--- config.mk ---
export PLATFORM = ihp-sg13g2
export DESIGN_NAME = equiv_monitor
export DESIGN_NICKNAME = d
export VERILOG_FILES = /design/src/rtl/equiv_monitor_pkg.sv /design/src/rtl/equiv_sat_counter.sv /design/src/rtl/equiv_monitor.sv
export SDC_FILE = /design/constraint.sdc
export NUM_CORES = 1
export LEC_CHECK = 0
export BUFFER_PORTS_ARGS = -buffer_cell sg13g2_buf_2
export CAP_MARGIN = 20
export CORE_MARGIN = 18
export CORE_UTILIZATION = 55
export DETAILED_ROUTE_END_ITERATION = 12
export PLACE_DENSITY = 0.84
export SYNTH_ARGS = -nofsm -noshare
export SYNTH_HDL_FRONTEND = slang
export SYNTH_SLANG_ARGS = --single-unit
--- constraint.sdc ---
create_clock -name clk -period 3.3 [get_ports clk]
set_input_delay 0.66 -clock clk [delete_from_list [all_inputs] [get_ports clk]]
set_output_delay 0.66 -clock clk [all_outputs]
set_load 0.01 [all_outputs]
--- src/rtl/equiv_monitor_pkg.sv ---
// rtl/equiv_monitor_pkg.sv - shared types, defaults and helpers for equiv_monitor
//
// Contents:
//   state_e    : monitor FSM state (IDLE=0, MATCH=1, PEND=2, FAIL=3)
//   DEF_*      : default parameter values for the monitor
//   sat_inc()  : increment that sticks at the all-ones value of a given width
package equiv_monitor_pkg;

  typedef enum logic [1:0] {
    ST_IDLE  = 2'd0,
    ST_MATCH = 2'd1,
    ST_PEND  = 2'd2,
    ST_FAIL  = 2'd3
  } state_e;

  localparam int DEF_CNT_W = 16;
  localparam int DEF_TOL   = 0;
  localparam int DEF_TS_W  = 32;

  // Operates on a 64-bit container so one function serves every counter
  // width; w must be in 1..64.
  function automatic logic [63:0] sat_inc(input logic [63:0] v, input int w);
    logic [63:0] max_v;
    max_v = ~64'd0 >> (64 - w);
    return (v >= max_v) ? v : v + 64'd1;
  endfunction

endpackage

--- src/rtl/equiv_sat_counter.sv ---
// rtl/equiv_sat_counter.sv - saturating up-counter with synchronous clear
//
// Ports:
//   clk   in       clock, rising edge
//   rst_n in       asynchronous active-low reset
//   inc   in       increment request (ignored once all-ones is reached)
//   clr   in       synchronous clear, wins over inc
//   cnt   out [W]  current count
module equiv_sat_counter
  import equiv_monitor_pkg::*;
#(
  parameter int W = DEF_CNT_W
) (
  input  logic         clk,
  input  logic         rst_n,
  input  logic         inc,
  input  logic         clr,
  output logic [W-1:0] cnt
);

  logic [W-1:0] cnt_q;
  logic [W-1:0] cnt_d;

  always_comb begin
    cnt_d = cnt_q;
    if (clr) begin
      cnt_d = '0;
    end else if (inc) begin
      cnt_d = W'(sat_inc(64'(cnt_q), W));
    end
  end

  always_ff @(posedge clk or negedge rst_n) begin
    if (!rst_n) begin
      cnt_q <= '0;
    end else begin
      cnt_q <= cnt_d;
    end
  end

  assign cnt = cnt_q;

endmodule

--- src/rtl/equiv_monitor.sv ---
// rtl/equiv_monitor.sv - hardware iff-equivalence monitor for a pair of 1-bit signals
//
// Optional feature macro: EQUIV_MONITOR_TSTAMP_EN (free-running cycle counter
// and first-failure timestamp; when undefined first_fail_ts is tied to 0).
//
// Ports:
//   clk           in            sampling clock, rising edge
//   rst_n         in            asynchronous active-low reset
//   en            in            sampling enable
//   clr           in            synchronous clear of results (beats a sample)
//   sig_a, sig_b  in            signals checked for equivalence
//   pass_pulse    out           one-cycle pulse per equivalent sample
//   fail_pulse    out           one-cycle pulse per declared failure
//   err_sticky    out           set on first failure, held until clr/reset
//   pass_cnt      out [CNT_W]   saturating count of passing samples
//   fail_cnt      out [CNT_W]   saturating count of failing samples
//   mismatch_run  out [CNT_W]   current consecutive-mismatch length
//   state         out [2]       FSM state (IDLE/MATCH/PEND/FAIL)
//   first_fail_ts out [TS_W]    cycle stamp of first failure
module equiv_monitor
  import equiv_monitor_pkg::*;
#(
  parameter int CNT_W = DEF_CNT_W,
  parameter int TOL   = DEF_TOL,
  parameter int TS_W  = DEF_TS_W
) (
  input  logic             clk,
  input  logic             rst_n,
  input  logic             en,
  input  logic             clr,
  input  logic             sig_a,
  input  logic             sig_b,
  output logic             pass_pulse,
  output logic             fail_pulse,
  output logic             err_sticky,
  output logic [CNT_W-1:0] pass_cnt,
  output logic [CNT_W-1:0] fail_cnt,
  output logic [CNT_W-1:0] mismatch_run,
  output logic [1:0]       state,
  output logic [TS_W-1:0]  first_fail_ts
);

  localparam logic [63:0] TOL_L = 64'(TOL);

  logic   sample;
  logic   eq;
  logic   over_tol;
  logic   pass_d, fail_d, mism_d, run_clr;
  logic   err_sticky_d;
  state_e state_d;

  logic   pass_pulse_q, fail_pulse_q, err_sticky_q;
  state_e state_q;

  // clr discards any sample taken on the same edge.
  assign sample   = en & ~clr;
  assign eq       = (sig_a == sig_b);
  assign over_tol = (64'(mismatch_run) >= TOL_L);

  always_comb begin
    pass_d       = sample & eq;
    mism_d       = sample & ~eq;
    fail_d       = mism_d & over_tol;
    run_clr      = clr | ~en | pass_d;
    err_sticky_d = clr ? 1'b0 : (err_sticky_q | fail_d);
    state_d      = state_q;
    if (clr || !en) begin
      state_d = ST_IDLE;
    end else if (eq) begin
      state_d = ST_MATCH;
    end else if (over_tol) begin
      state_d = ST_FAIL;
    end else begin
      state_d = ST_PEND;
    end
  end

  always_ff @(posedge clk or negedge rst_n) begin
    if (!rst_n) begin
      state_q      <= ST_IDLE;
      pass_pulse_q <= 1'b0;
      fail_pulse_q <= 1'b0;
      err_sticky_q <= 1'b0;
    end else begin
      state_q      <= state_d;
      pass_pulse_q <= pass_d;
      fail_pulse_q <= fail_d;
      err_sticky_q <= err_sticky_d;
    end
  end

  equiv_sat_counter #(.W(CNT_W)) u_pass_cnt (
    .clk  (clk),
    .rst_n(rst_n),
    .inc  (pass_d),
    .clr  (clr),
    .cnt  (pass_cnt)
  );

  equiv_sat_counter #(.W(CNT_W)) u_fail_cnt (
    .clk  (clk),
    .rst_n(rst_n),
    .inc  (fail_d),
    .clr  (clr),
    .cnt  (fail_cnt)
  );

  // The run length restarts on any equivalent sample or when sampling stops.
  equiv_sat_counter #(.W(CNT_W)) u_run_cnt (
    .clk  (clk),
    .rst_n(rst_n),
    .inc  (mism_d),
    .clr  (run_clr),
    .cnt  (mismatch_run)
  );

`ifdef EQUIV_MONITOR_TSTAMP_EN
  logic [TS_W-1:0] ts_q, ts_d;
  logic [TS_W-1:0] first_fail_ts_q, first_fail_ts_d;

  always_comb begin
    ts_d            = ts_q + 1'b1;
    first_fail_ts_d = first_fail_ts_q;
    if (clr) begin
      first_fail_ts_d = '0;
    end else if (fail_d && !err_sticky_q) begin
      // err_sticky low means this is the first failure since reset/clr.
      first_fail_ts_d = ts_q;
    end
  end

  always_ff @(posedge clk or negedge rst_n) begin
    if (!rst_n) begin
      ts_q            <= '0;
      first_fail_ts_q <= '0;
    end else begin
      ts_q            <= ts_d;
      first_fail_ts_q <= first_fail_ts_d;
    end
  end

  assign first_fail_ts = first_fail_ts_q;
`else
  assign first_fail_ts = '0;
`endif

  assign pass_pulse = pass_pulse_q;
  assign fail_pulse = fail_pulse_q;
  assign err_sticky = err_sticky_q;
  assign state      = state_q;

endmodule

--- ihp-sg13g2_excerpts/config.mk ---
# Excerpt of ihp-sg13g2/config.mk
# A value set with ?= is a default, which the design's own settings replace.
export DONT_USE_CELLS += \
sg13g2_lgcp_1 \
sg13g2_sighold \
sg13g2_slgcp_1 \
sg13g2_dfrbp_2
export MIN_ROUTING_LAYER    ?= Metal2
export MAX_ROUTING_LAYER    ?= Metal5
--- ihp-sg13g2_excerpts/tech.lef ---
# Excerpt of ihp-sg13g2/lef/sg13g2_tech.lef
LAYER Metal1
  TYPE ROUTING ;
  DIRECTION HORIZONTAL ;
  PITCH 0.42 ;
  WIDTH 0.16 ;
END Metal1
LAYER Metal2
  TYPE ROUTING ;
  DIRECTION VERTICAL ;
  PITCH 0.48 ;
  WIDTH 0.20 ;
END Metal2
LAYER Metal3
  TYPE ROUTING ;
  DIRECTION HORIZONTAL ;
  PITCH 0.42 ;
  WIDTH 0.20 ;
END Metal3
LAYER Metal4
  TYPE ROUTING ;
  DIRECTION VERTICAL ;
  PITCH 0.48 ;
  WIDTH 0.20 ;
END Metal4
LAYER Metal5
  TYPE ROUTING ;
  DIRECTION HORIZONTAL ;
  PITCH 0.42 ;
  WIDTH 0.20 ;
END Metal5
# Excerpt of ihp-sg13g2/lef/sg13g2_stdcell.lef
SITE CoreSite
  CLASS CORE ;
  SIZE 0.48 BY 3.78 ;
END CoreSite
--- ihp-sg13g2_excerpts/setRC.tcl ---
# Excerpt of ihp-sg13g2/setRC.tcl
# kohm/um and pF/um, for estimates until the routed wires are extracted.
set_layer_rc -layer Metal2 -resistance 2.53519E-03 -capacitance 1.69121E-04
set_layer_rc -layer Metal3 -resistance 1.54329E-03 -capacitance 1.82832E-04
set_layer_rc -layer Metal4 -resistance 6.31424E-04 -capacitance 1.66454E-04
set_layer_rc -layer Metal5 -resistance 6.84051E-04 -capacitance 8.57431E-05
set_wire_rc -signal -resistance 2.07259E-03 -capacitance 1.73072E-04
set_wire_rc -clock -resistance 2.48603E-03 -capacitance 1.44812E-04
--- ihp-sg13g2_excerpts/cells.lib ---
/* An excerpt, not the whole library; the values are those that the flow read. It holds, for a
   selection of cell families, the type with the most total area after synthesis (run 1). Some cells
   of the worst setup path after layout (run 1) are included. Delay tables are given for some arcs
   of that path. Of an arc's conditions, only those that set its delay on the path are kept. The
   other tables are samples, cut to their first index points. Other cells, attributes and tables are
   omitted. */
/* ihp-sg13g2/lib/sg13g2_stdcell_typ_1p20V_25C.lib */
library (sg13g2_stdcell_typ_1p20V_25C) {
  delay_model : table_lookup;
  capacitive_load_unit (1,pf);
  leakage_power_unit : "1pW";
  time_unit : "1ns";
  voltage_unit : "1V";
  nom_temperature : 25;
  nom_voltage : 1.2;
  operating_conditions (sg13g2_stdcell_typ_1p20V_25C) {
    process : 1;
    temperature : 25;
    voltage : 1.2;
  }
  power_lut_template (POWER_7x7ds1) {
    variable_1 : input_transition_time;
    variable_2 : total_output_net_capacitance;
  }
  lu_table_template (TIMING_DELAY_7x7ds1) {
    variable_1 : input_net_transition;
    variable_2 : total_output_net_capacitance;
  }
  power_lut_template (passive_POWER_7x1ds1) {
    variable_1 : input_transition_time;
  }
  cell (sg13g2_a21oi_1) {
    area : 9.072;
    cell_leakage_power : 114.477;
    pin (Y) {
      direction : "output";
      function : "!((A1*A2)+B1)";
      max_capacitance : 0.3;
    }
    pin (A1) {
      direction : "input";
      capacitance : 0.00301392;
    }
    pin (A2) {
      direction : "input";
      capacitance : 0.00304949;
    }
    pin (B1) {
      direction : "input";
      capacitance : 0.00287829;
    }
  }
  cell (sg13g2_buf_1) {
    area : 7.2576;
    cell_leakage_power : 110.317;
    pin (X) {
      direction : "output";
      function : "A";
      max_capacitance : 0.3;
      timing () {
        related_pin : "A";
        timing_sense : positive_unate;
        timing_type : combinational;
        cell_fall (TIMING_DELAY_7x7ds1) {
          index_1 ("0.0186, 0.0966, 0.174, 0.3294, 0.6408, 1.263, 2.5074");
          index_2 ("0.001, 0.0234, 0.039, 0.0648, 0.108, 0.18, 0.3");
          values ( \
            "0.0526983, 0.107891, 0.142774, 0.200168, 0.296146, 0.455843, 0.722237", \
            "0.0854813, 0.142136, 0.177085, 0.234525, 0.330515, 0.491617, 0.756459", \
            "0.105421, 0.163464, 0.198522, 0.256115, 0.352066, 0.511884, 0.778005", \
            "0.132725, 0.194589, 0.229552, 0.287209, 0.383192, 0.54323, 0.809102", \
            "0.16867, 0.237272, 0.27227, 0.32979, 0.425438, 0.585066, 0.851331", \
            "0.212305, 0.292907, 0.329177, 0.387075, 0.482603, 0.641712, 0.908017", \
            "0.262584, 0.362418, 0.402889, 0.463657, 0.559591, 0.719389, 0.985341" \
          );
        }
      }
      internal_power () {
        related_pin : "A";
        rise_power (POWER_7x7ds1) {
          index_1 ("0.0186, 0.0966");
          index_2 ("0.001, 0.0234");
          values ( \
            "0.00571442, 0.00612442", \
            "0.00544305, 0.00577911" \
          );
        }
      }
    }
    pin (A) {
      direction : "input";
      capacitance : 0.00226339;
    }
  }
  cell (sg13g2_dfrbpq_1) {
    area : 48.9888;
    cell_leakage_power : 510.516;
    pin (Q) {
      direction : "output";
      function : "IQ";
      max_capacitance : 0.3;
    }
    pin (CLK) {
      direction : "input";
      capacitance : 0.00276968;
      internal_power () {
        rise_power (passive_POWER_7x1ds1) {
          index_1 ("0.0186, 0.0966, 0.174");
          values ( \
            "0.0110468, 0.0106605, 0.0106869" \
          );
        }
      }
    }
    pin (D) {
      direction : "input";
      capacitance : 0.00141962;
    }
    pin (RESET_B) {
      direction : "input";
      capacitance : 0.00508666;
    }
    ff (IQ,IQN) {
      clear : "RESET_B'";
      clocked_on : "CLK";
      next_state : "D";
    }
  }
  cell (sg13g2_mux2_1) {
    area : 18.144;
    pin (X) {
      direction : "output";
      function : "(!S*A0)+(S*A1)";
      max_capacitance : 0.3;
      timing () {
        related_pin : "S";
        timing_sense : negative_unate;
        timing_type : combinational;
        when : "(A0 * !A1)";
        cell_rise (TIMING_DELAY_7x7ds1) {
          index_1 ("0.0186, 0.0966, 0.174, 0.3294, 0.6408, 1.263, 2.5074");
          index_2 ("0.001, 0.0234, 0.039, 0.0648, 0.108, 0.18, 0.3");
          values ( \
            "0.115562, 0.184804, 0.228487, 0.300162, 0.420002, 0.619189, 0.950864", \
            "0.148863, 0.218209, 0.261906, 0.333675, 0.453421, 0.652689, 0.984593", \
            "0.169573, 0.238893, 0.282511, 0.354227, 0.473924, 0.673092, 1.00505", \
            "0.198968, 0.268352, 0.312032, 0.383808, 0.503451, 0.702602, 1.03451", \
            "0.239616, 0.309238, 0.352924, 0.424786, 0.544443, 0.743686, 1.07545", \
            "0.291374, 0.361519, 0.405289, 0.477068, 0.596893, 0.796155, 1.12786", \
            "0.354329, 0.426147, 0.46997, 0.541779, 0.661602, 0.861093, 1.19323" \
          );
        }
      }
    }
    pin (A0) {
      direction : "input";
      capacitance : 0.00278055;
    }
    pin (A1) {
      direction : "input";
      capacitance : 0.00288461;
    }
    pin (S) {
      direction : "input";
      capacitance : 0.00505031;
    }
  }
  cell (sg13g2_o21ai_1) {
    area : 9.072;
    cell_leakage_power : 126.64;
    pin (Y) {
      direction : "output";
      function : "!((A1+A2)*B1)";
      max_capacitance : 0.3;
    }
    pin (A1) {
      direction : "input";
      capacitance : 0.00337155;
    }
    pin (A2) {
      direction : "input";
      capacitance : 0.0033406;
    }
    pin (B1) {
      direction : "input";
      capacitance : 0.00320963;
    }
  }
}
== The excerpt's cells in the synthesized netlist (run 1) ==
{| class="wikitable"
|+ Instances and area
! cell type !! count !! total area (sq um)
|-
| dfrbpq_1 || 52 || 2547.4
|-
| buf_1 || 44 || 319.3
|-
| a21oi_1 || 34 || 308.4
|-
| o21ai_1 || 21 || 190.5
|-
| mux2_1 || 5 || 90.7
|-
| types not in the excerpt (25) || 180 || 1767.2
|-
| total || 336 || 5223.7
|}

== Worst setup path after layout (run 1), arc by arc ==
Loads are pin plus wire capacitance. Wire resistance can move a delay away from a plain table lookup.

* Path kind: input to register
* Input arrival: 0.6600 ns

{| class="wikitable"
|+ Arc by arc
! cell type !! pins !! transitions !! wire delay to the input (ns) !! slew at the input (ns) !! load (pF) !! cell delay (ns)
|-
| buf_2 || A -> X || fall -> fall || 0.0000 || 0.0001 || 0.0148 || 0.0708
|-
| xor2_1 || A -> X || fall -> fall || 0.0002 || 0.0341 || 0.0238 || 0.1560
|-
| buf_1 || A -> X || fall -> fall || 0.0003 || 0.1507 || 0.0338 || 0.1800
|-
| nor4_2 || B -> Y || fall -> rise || 0.0005 || 0.1108 || 0.0395 || 0.3673
|-
| nand4_1 || D -> Y || rise -> fall || 0.0011 || 0.3791 || 0.0054 || 0.1991
|-
| mux2_1 || S -> X || fall -> rise || 0.0000 || 0.1215 || 0.0024 || 0.1599
|}

* Arrival: 1.7952 ns
* Required time: 3.4146 ns
* Setup slack: 1.6194 ns

==> flow_summary_export.csv, run 1 <==
group,metric,value,unit
status,status,"complete, no violations",
detailed_routing,first_pass_iters,4,
clocking,clock_latency,230,ps
finish,finalCoreUtilization,64.6,%
grt,antenna_found_initial,0,
sta,rsz0062_at_grt,"no",
sta,max_freq,595,MHz
synth,synth_area_leader_cell,"dfrbpq_1",
clocking,cts-root-buf,"buf_4",
pwr,leakagePower,224,nW
sta,tightest_slew,401,ps
synth,ys_ff_latch,52,
finish,area_growth,13.2,%
synth,yosysWarnings,1,
sta,fanout_violations,0,
floorplanning,nWellTaps,0,
sta,setup_tns,0,ps
synth,syn_area_per_cell,15.5,um^2
synth,synth.distinct_cells,30,
worst_setup_path,critical-path-top-delay-family,"simple AND/OR/NAND/NOR gates",
detailed_routing,dr.first_iter.drc_count,156,
synth,synth_top_area_share,48.8,%
clocking,postCtsSetupRepairBufs,0,
clocking,clk_pin_slew,50,ps
grt,grt_pass1_vias,2648,
worst_setup_path,worstPathMaxFanout,8,
floorplanning,die_x,133,um
sta,hold_viol,0,
grt,overflow,0,
worst_setup_path,cp.depth,6,
synth,yosys-top-cells-area,"dfrbpq_1, buf_1, a21oi_1, o21ai_1, nor3_1",
sta,period_share,50.9,%
placed_design,portBuffers,58,
clocking,cts_hold_buf,0,
grt,grt_pass1_wl,16500,um
worst_hold_path,whs_path_depth,2,
floorplanning,placementRows,25,
worst_setup_path,cp-startpoint,"sig_a",
synth,synth_ff_type,"dfrbpq_1",
sta,setup_viol,0,
pwr,p_total,0.00115,W
synth,synth_area,0.00522,mm^2
sta,period_minus_slack,1680,ps
worst_setup_path,reg2reg_depth,4,
pwr,power_density,195,mW/mm^2
detailed_routing,wl_per_cell,25.0,um
floorplanning,start_util,57.0,%
grt,grtUsageTotal,8.09,%
finish,layout-drive-gt1-share,17.8,%
worst_setup_path,cp.required,3410,ps
detailed_routing,vias_per_cell,6.21,
floorplanning,num_io_pins,91,
worst_hold_path,hold_path.class,"flop to flop",
worst_setup_path,reg2reg_slack,1980,ps
clocking,clock_sinks,52,
clocking,post_cts_resized,0,
worst_setup_path,cp_cell_sequence,"buf_2 -> xor2_1 -> buf_1 -> nor4_2 -> nand4_1 -> mux2_1",
detailed_routing,drc,0,
worst_setup_path,max_stage_delay,370,ps
synth,synth_cells,336,
worst_setup_path,endpoint,"u_pass_cnt.cnt[12]",
clocking,clockBufferDepth,2,
placed_design,postPlaceCellArea,0.00576,mm^2
floorplanning,core,0.00916,mm^2
finish,diodes,0,
synth,synthTopCellsByCount,"dfrbpq_1, buf_1, a21oi_1",
detailed_routing,wl,10300,um
worst_setup_path,crit-reg2reg-capture,"u_run_cnt.cnt[5]",
finish,fin_nets,414,
worst_setup_path,start_kind,"input port",
grt,grt_max_degree,9,
detailed_routing,antenna_left,0,
detailed_routing,vias,2546,
placed_design,gp_congestion,0.506,
worst_setup_path,critPathBufInv,2,
worst_setup_path,reg2reg_from,"u_run_cnt.cnt[9]",
placed_design,dp_hpwl,8040,um
finish,post-route-cell-area,0.00591,mm^2
floorplanning,die_h,133,um
sta,max_slew_margin,84.0,%
clocking,cts_tree,"built",
sta,slew_viol_final,0,
pwr,ir_drop,2840,uV
clocking,htreeDepth,3,
floorplanning,die_area,0.0178,mm^2
sta,skew,6.66,ps
worst_setup_path,cp_slowest_cell,"nor4_2",
worst_setup_path,end_kind,"flop",
finish,fill_cells,478,
worst_setup_path,cp_data_arrival_time,1800,ps
clocking,cts-buffers-inserted,9,
synth,yosysSeqAreaShare,48.8,%
worst_setup_path,crit_type,"input port to flop",
synth,post-synth-top-count-cell,"dfrbpq_1",
job,drv_cap,0,
[power breakdown]
group / internal (W) / total (W) / switching (W)
registers: 0.000856 / 0.000860 / 0.00000447
clock network: 0.000104 / 0.000242 / 0.000138
logic: 0.0000125 / 0.0000486 / 0.0000360
total: 0.000973 / 0.00115 / 0.000178
[routing by layer]
layer	vias to the layer above	wire [um]	part of all wire [%]	track usage, %
Metal5	-	0	0	0
Metal1	1322	-	-	-
Metal3	27	4560	44	12.3
Metal2	1197	5600	55	21.1
Metal4	0	100	0.98	0
[layout by cell type, fill, tap and decap left out, drive strengths merged, types with 12 or more instances in the layout]
master / synthesis / routed
o21ai: 21 / 21
tielo: 1 / 32
nand3: 19 / 19
buf: 46 / 85
nor3: 21 / 21
a21oi: 34 / 34
and2: 12 / 12
nor2: 22 / 22
nand2: 18 / 18
inv: 17 / 21
dfrbpq: 52 / 52
nand4: 14 / 14
[metrics by stage]
stage	setup slack [ps]	hold slack [ps]	cells
final	1620	306	410
after global routing	1590	332	410
after CTS	1640	308	410
after detailed placement	1400	295	397
after global placement	1450	286	397
after floorplan	1740	299	367
[sequential cells by signal, indices dropped and copies added, names as in the netlist]
register / flops
err_sticky: 1
fail_pulse: 1
pass_pulse: 1
state: 1
u_fail_cnt.cnt: 16
u_pass_cnt.cnt: 16
u_run_cnt.cnt: 16
[worst register-to-register path, delay by kind of cell (launching register included)]
family	cells	stage delay (ps)
flip-flops	1	240
AND/OR/NAND/NOR	2	720
AO/OA/AOI/OAI	2	230
[layout make-up]
class	count	area, um^2	area share, %
clock inverter	4	21.8	0.368
inverter	17	94.3	1.60
sequential	52	2550	43.1
tie	32	232	3.93
clock buffer	9	131	2.21
timing repair buffer	76	657	11.1
multi-input combinational	220	2230	37.7
[how the worst min path moves through the flow]
stage                             end              start
floorplan           u_fail_cnt.cnt[2]  u_fail_cnt.cnt[2]
global placement    u_run_cnt.cnt[12]  u_run_cnt.cnt[12]
detailed placement  u_run_cnt.cnt[12]  u_run_cnt.cnt[12]
CTS                 u_run_cnt.cnt[12]  u_run_cnt.cnt[12]
global route        u_run_cnt.cnt[12]  u_run_cnt.cnt[12]
finish              u_run_cnt.cnt[12]  u_run_cnt.cnt[12]
[kinds of logic (layout without fill, tap and decap cells)]
kind of cell	Yosys count	count (layout)	share of synthesized area, %
compound gates	64	64	12.0
xor+xnor	2	2	0.556
buf+inv	63	106	8.37
flops	52	52	48.8
mux	5	5	1.74
other cells	1	32	0.139
simple gates	149	149	28.4
Note: power is estimated with default switching activity, not from simulation.
==> inputs of run 2 (changes only) <==
--- a/config.mk
+++ b/config.mk
@@ -8,9 +8,9 @@
 export BUFFER_PORTS_ARGS = -buffer_cell sg13g2_buf_2
 export CAP_MARGIN = 20
 export CORE_MARGIN = 18
-export CORE_UTILIZATION = 55
+export CORE_UTILIZATION = 53
 export DETAILED_ROUTE_END_ITERATION = 12
-export PLACE_DENSITY = 0.84
+export PLACE_DENSITY = 0.82
 export SYNTH_ARGS = -nofsm -noshare
 export SYNTH_HDL_FRONTEND = slang
 export SYNTH_SLANG_ARGS = --single-unit
==> constraint.sdc (replaced) <==
create_clock -name clk -period 1.6 [get_ports clk]
set_input_delay 0.32 -clock clk [delete_from_list [all_inputs] [get_ports clk]]
set_output_delay 0.32 -clock clk [all_outputs]
set_load 0.01 [all_outputs]
==> run 2 against run 1 <==
Critical path depth fell by 1. Sequential share of layout area fell by 0.30 points. Wire length rose by 1.9%. Largest cell class unchanged. Highest routed layer unchanged.
==> flow_summary_export.csv, run 2 (synthesis gave the netlist of run 1 again) <==
group,metric,value,unit
detailed_routing,routed-wl-metal4,345,um
grt,overflow,0,
grt,grt_max_degree,9,
grt,grt_pass1_vias,2680,
finish,layout_common_cells,"buf_2, dfrbpq_1, a21oi_1",
clocking,cts_tree,"built",
sta,tightest_slew,393,ps
detailed_routing,drc,0,
clocking,htreeDepth,3,
sta,skew,3.91,ps
sta,fanout_violations,0,
placed_design,placed_cells,402,
floorplanning,die_h,135,um
worst_setup_path,end_kind,"flop",
floorplanning,nWellTaps,0,
clocking,clock_sinks,52,
finish,layout_commonest_cell,"buf_2",
clocking,clk_pin_slew,50,ps
clocking,cts_hold_buf,0,
floorplanning,placementRows,26,
clocking,clockBufferDepth,2,
worst_setup_path,worstPathMaxFanout,8,
worst_setup_path,crit_type,"input port to flop",
worst_setup_path,reg2reg_depth,4,
floorplanning,die_area,0.0183,mm^2
detailed_routing,wl,10500,um
placed_design,portBuffers,58,
detailed_routing,wl_per_cell,25.2,um
placed_design,dp_hpwl,8270,um
floorplanning,num_io_pins,91,
grt,grt_pass1_wl,16800,um
finish,post-route-cell-area,0.00596,mm^2
grt,antenna_found_initial,0,
clocking,cts-root-buf,"buf_4",
sta,rsz0062_at_grt,"no",
floorplanning,core,0.00972,mm^2
worst_setup_path,crit-reg2reg-capture,"u_pass_cnt.cnt[10]",
detailed_routing,dr.first_iter.drc_count,174,
sta,hold_viol,0,
sta,setup_tns,0,ps
worst_setup_path,start_kind,"input port",
sta,setup_viol,0,
worst_setup_path,reg2reg_from,"u_pass_cnt.cnt[1]",
clocking,post_cts_resized,0,
worst_hold_path,min_to,"u_fail_cnt.cnt[2]",
job,drv_cap,0,
finish,layout-drive-gt1-share,18.3,%
sta,period_minus_slack,1330,ps
pwr,leakagePower,255,nW
finish,finalNonFillerCells,415,
sta,period_share,83.3,%
floorplanning,die_x,135,um
floorplanning,start_util,53.8,%
detailed_routing,route.metal3.wl,4640,um
pwr,power_density,398,mW/mm^2
detailed_routing,first_pass_iters,4,
placed_design,place_ws,27.0,ps
finish,area_growth,14.0,%
finish,fin_nets,419,
status,status,"complete, no violations",
worst_setup_path,cp_data_arrival_time,1430,ps
clocking,cts-buffers-inserted,9,
worst_hold_path,hold_path.class,"flop to flop",
placed_design,gp_congestion,0.536,
clocking,postCtsSetupRepairBufs,0,
placed_design,postPlaceCellArea,0.00580,mm^2
detailed_routing,vias_per_cell,6.22,
detailed_routing,wl_metal2,5470,um
worst_setup_path,cp.required,1700,ps
worst_setup_path,reg2reg_slack,330,ps
worst_hold_path,whs_path_depth,2,
detailed_routing,antenna_left,0,
sta,max_slew_margin,84.3,%
detailed_routing,vias,2581,
grt,grtUsageTotal,8.10,%
sta,fin_ws,267,ps
sta,slew_viol_final,0,
clocking,clock_latency,230,ps
worst_hold_path,min_from,"u_fail_cnt.cnt[2]",
finish,diodes,0,
pwr,ir_drop,4890,uV
sta,max_freq,750,MHz
[run 2: cell types whose count changed in the layout (fill, tap and decap cells not counted), sizes merged]
cell | previous run | this run
buf | 85 | 90
[run 2: worst max-delay path: stages]
cell,delay [ps]
buf_2,60
xor2_1,340
and4_1,350
nand4_1,180
a221oi_1,170
[run 2: per-stage QoR]
stage	power (W)	utilization [%]	hold WS [ps]
after floorplan	0.00186	-	299
after global placement	0.00190	59.7	292
after detailed placement	0.00190	59.7	291
after CTS	0.00238	61.3	303
after global routing	0.00245	61.3	293
final	0.00237	61.3	303
[run 2: final cells by class]
type / instances / area (um^2)
multi-input cells: 220 / 2230
clock inverters: 4 / 21.8
inverters: 17 / 94.3
clock buffers: 9 / 131
fillers: 535 / 3760
flip-flops and latches: 52 / 2550
repair buffers: 81 / 699
tie cells: 32 / 232
[run 2: worst max path at each step]
stage / from / to / slack [ps] / cells after the start
finish: sig_a / u_fail_cnt.cnt[14] / 270 / 5
global route: u_run_cnt.cnt[0] / u_run_cnt.cnt[12] / 190 / 4
CTS: sig_a / u_fail_cnt.cnt[14] / 300 / 5
detailed placement: sig_a / u_fail_cnt.cnt[14] / 30 / 5
global placement: sig_a / u_fail_cnt.cnt[14] / 120 / 5
floorplan: sig_a / u_pass_cnt.cnt[12] / 380 / 5
[run 2: power by group]
group          switching [W]  internal, W  total [W]
Combinational      0.0000748    0.0000276   0.000102
Clock               0.000278     0.000215   0.000493
Sequential        0.00000855      0.00177    0.00177
Total               0.000361      0.00201    0.00237
[run 2: layer usage]
metal	up-vias	part of all wire, %	track usage [%]
Metal1	1332	-	-
Metal2	1179	52	21.1
Metal3	70	44	12.4
Metal4	0	3.3	0
Metal5	-	0	0
==> inputs of run 3 (changes only) <==
--- a/config.mk
+++ b/config.mk
@@ -8,9 +8,9 @@
 export BUFFER_PORTS_ARGS = -buffer_cell sg13g2_buf_2
 export CAP_MARGIN = 20
 export CORE_MARGIN = 18
-export CORE_UTILIZATION = 53
+export CORE_UTILIZATION = 48
 export DETAILED_ROUTE_END_ITERATION = 12
-export PLACE_DENSITY = 0.82
+export PLACE_DENSITY = 0.78
 export SYNTH_ARGS = -nofsm -noshare
 export SYNTH_HDL_FRONTEND = slang
 export SYNTH_SLANG_ARGS = --single-unit
==> constraint.sdc (replaced) <==
create_clock -name clk -period 1.2 [get_ports clk]
set_input_delay 0.24 -clock clk [delete_from_list [all_inputs] [get_ports clk]]
set_output_delay 0.24 -clock clk [all_outputs]
set_load 0.01 [all_outputs]
==> run 3 against run 2 <==
Total power increased by 34%. Combinational power rose by 58%. Setup slack got worse by 180 ps.
==> flow_summary_export.csv, run 3 (synthesis gave the netlist of run 1 again) <==
group,metric,value,unit
status,status,"complete, no violations",
detailed_routing,wl_per_cell,24.0,um
clocking,clk_pin_slew,50,ps
finish,finalNonFillerCells,473,
grt,antenna_found_initial,0,
placed_design,portBuffers,58,
job,drv_cap,0,
finish,layout-drive-gt1-share,20.3,%
clocking,cts_tree,"built",
sta,period_share,92.6,%
sta,period_minus_slack,1110,ps
sta,max_slew_margin,90.1,%
clocking,cts-buffers-inserted,9,
detailed_routing,wl,11300,um
worst_setup_path,worstPathMaxFanout,6,
clocking,cts-root-buf,"buf_4",
detailed_routing,drc,0,
sta,rsz0062_at_grt,"yes",
finish,fin_nets,477,
detailed_routing,first_pass_iters,4,
clocking,htreeDepth,3,
detailed_routing,antenna_left,0,
clocking,clockBufferDepth,2,
floorplanning,die_x,140,um
grt,grt_pass1_wl,17700,um
sta,hold-worst-slack,246,ps
floorplanning,nWellTaps,0,
clocking,clock_sinks,52,
finish,area_growth,23.8,%
grt,grtUsageTotal,7.93,%
sta,slew_viol_final,0,
floorplanning,die_area,0.0197,mm^2
finish,diodes,0,
pwr,p_total,0.00318,W
detailed_routing,dr.first_iter.drc_count,186,
grt,grt_pass1_vias,2742,
worst_setup_path,cp.required,1310,ps
worst_setup_path,max_stage_delay,220,ps
floorplanning,core,0.0106,mm^2
detailed_routing,vias,2756,
finish,fill_cells,602,
sta,hold_viol,0,
sta,fanout_violations,0,
placed_design,place_ws,-113,ps
pwr,power_density,492,mW/mm^2
worst_setup_path,critical-path-top-delay-family,"simple AND/OR/NAND/NOR gates",
sta,fin_ws,88.4,ps
sta,tightest_slew,248,ps
pwr,leakagePower,279,nW
finish,layout_commonest_cell,"buf_2",
floorplanning,placementRows,27,
detailed_routing,vias_per_cell,5.83,
worst_hold_path,hold_path.class,"input port to asynchronous set/reset pin",
worst_setup_path,cp_slowest_cell,"dfrbpq_1",
placed_design,dp_hpwl,9140,um
worst_setup_path,end_kind,"flop",
worst_setup_path,cp_data_arrival_time,1230,ps
sta,skew,4.94,ps
grt,overflow,0,
sta,setup_viol,0,
floorplanning,start_util,49.4,%
worst_setup_path,critPathBufInv,1,
worst_setup_path,start_kind,"flop",
finish,layout_common_cells,"buf_2, buf_1, dfrbpq_1",
placed_design,placed_cells,457,
worst_setup_path,crit_type,"flop to flop",
placed_design,gp_congestion,0.522,
floorplanning,num_io_pins,91,
floorplanning,die_h,140,um
sta,max_freq,900,MHz
grt,grt_max_degree,9,
pwr,ir_drop,7080,uV
clocking,clock_latency,230,ps
worst_setup_path,cp_cell_sequence,"and3_2 -> and4_1 -> buf_2 -> nand3b_1 -> mux2_1",
-- run 3: where the power goes --
group          switching, W  internal [W]
Sequential       0.00000802       0.00236
Clock              0.000369      0.000287
Combinational      0.000107     0.0000538
-- run 3: final cells by class --
type / instances / area, um^2 / area share [%]
flip-flops and latches: 52 / 2550 / 39.5
multi-input cells: 220 / 2230 / 34.5
repair buffers: 139 / 1200 / 18.6
tie cells: 32 / 232 / 3.59
clock buffers: 9 / 131 / 2.02
inverters: 17 / 94.3 / 1.46
clock inverters: 4 / 21.8 / 0.337
-- run 3: worst reg2reg max path, stage by stage (launching register included) --
cell	delay, ps
dfrbpq_1	220
and3_2	190
and4_1	200
buf_2	110
nand3b_1	110
mux2_1	160
-- run 3: metal layers --
metal	vias to the layer above	routed length, um	GRT usage (%)
Metal1	1445	-	-
Metal2	1247	6070	20.8
Metal3	64	4940	12.0
Metal4	0	321	0.0477
Metal5	-	0	0
-- run 3: stage by stage --
step,utilization [%],TNS (ps),instance area [um^2]
global placement,59.3,-211,6270
detailed placement,59.3,-755,6270
global route,61.1,-10.9,6470
finish,61.1,0,6470
floorplan,-,0,5450
CTS,60.7,0,6430
-- run 3: path summary, 6_finish.rpt --
check | from | to | slack, ps | cells past startpoint
worst min register to register | u_fail_cnt.cnt[1] | u_fail_cnt.cnt[1] | 300 | 1
worst max-delay path | u_fail_cnt.cnt[2] | u_fail_cnt.cnt[7] | 90 | 5
worst min-delay path | rst_n | u_fail_cnt.cnt[8] | 250 | 1
worst max register to register | u_fail_cnt.cnt[2] | u_fail_cnt.cnt[7] | 90 | 5
min in group clk | clr | u_fail_cnt.cnt[13] | 290 | 3
max in group asynchronous | rst_n | u_pass_cnt.cnt[4] | 610 | 3
-- run 3: timing repair --
item / in CTS / in global routing
gates resized for setup: 0 / 7
hold buffers: 0 / 0
setup buffers: 0 / 3
setup endpoints to repair: 0 / 13
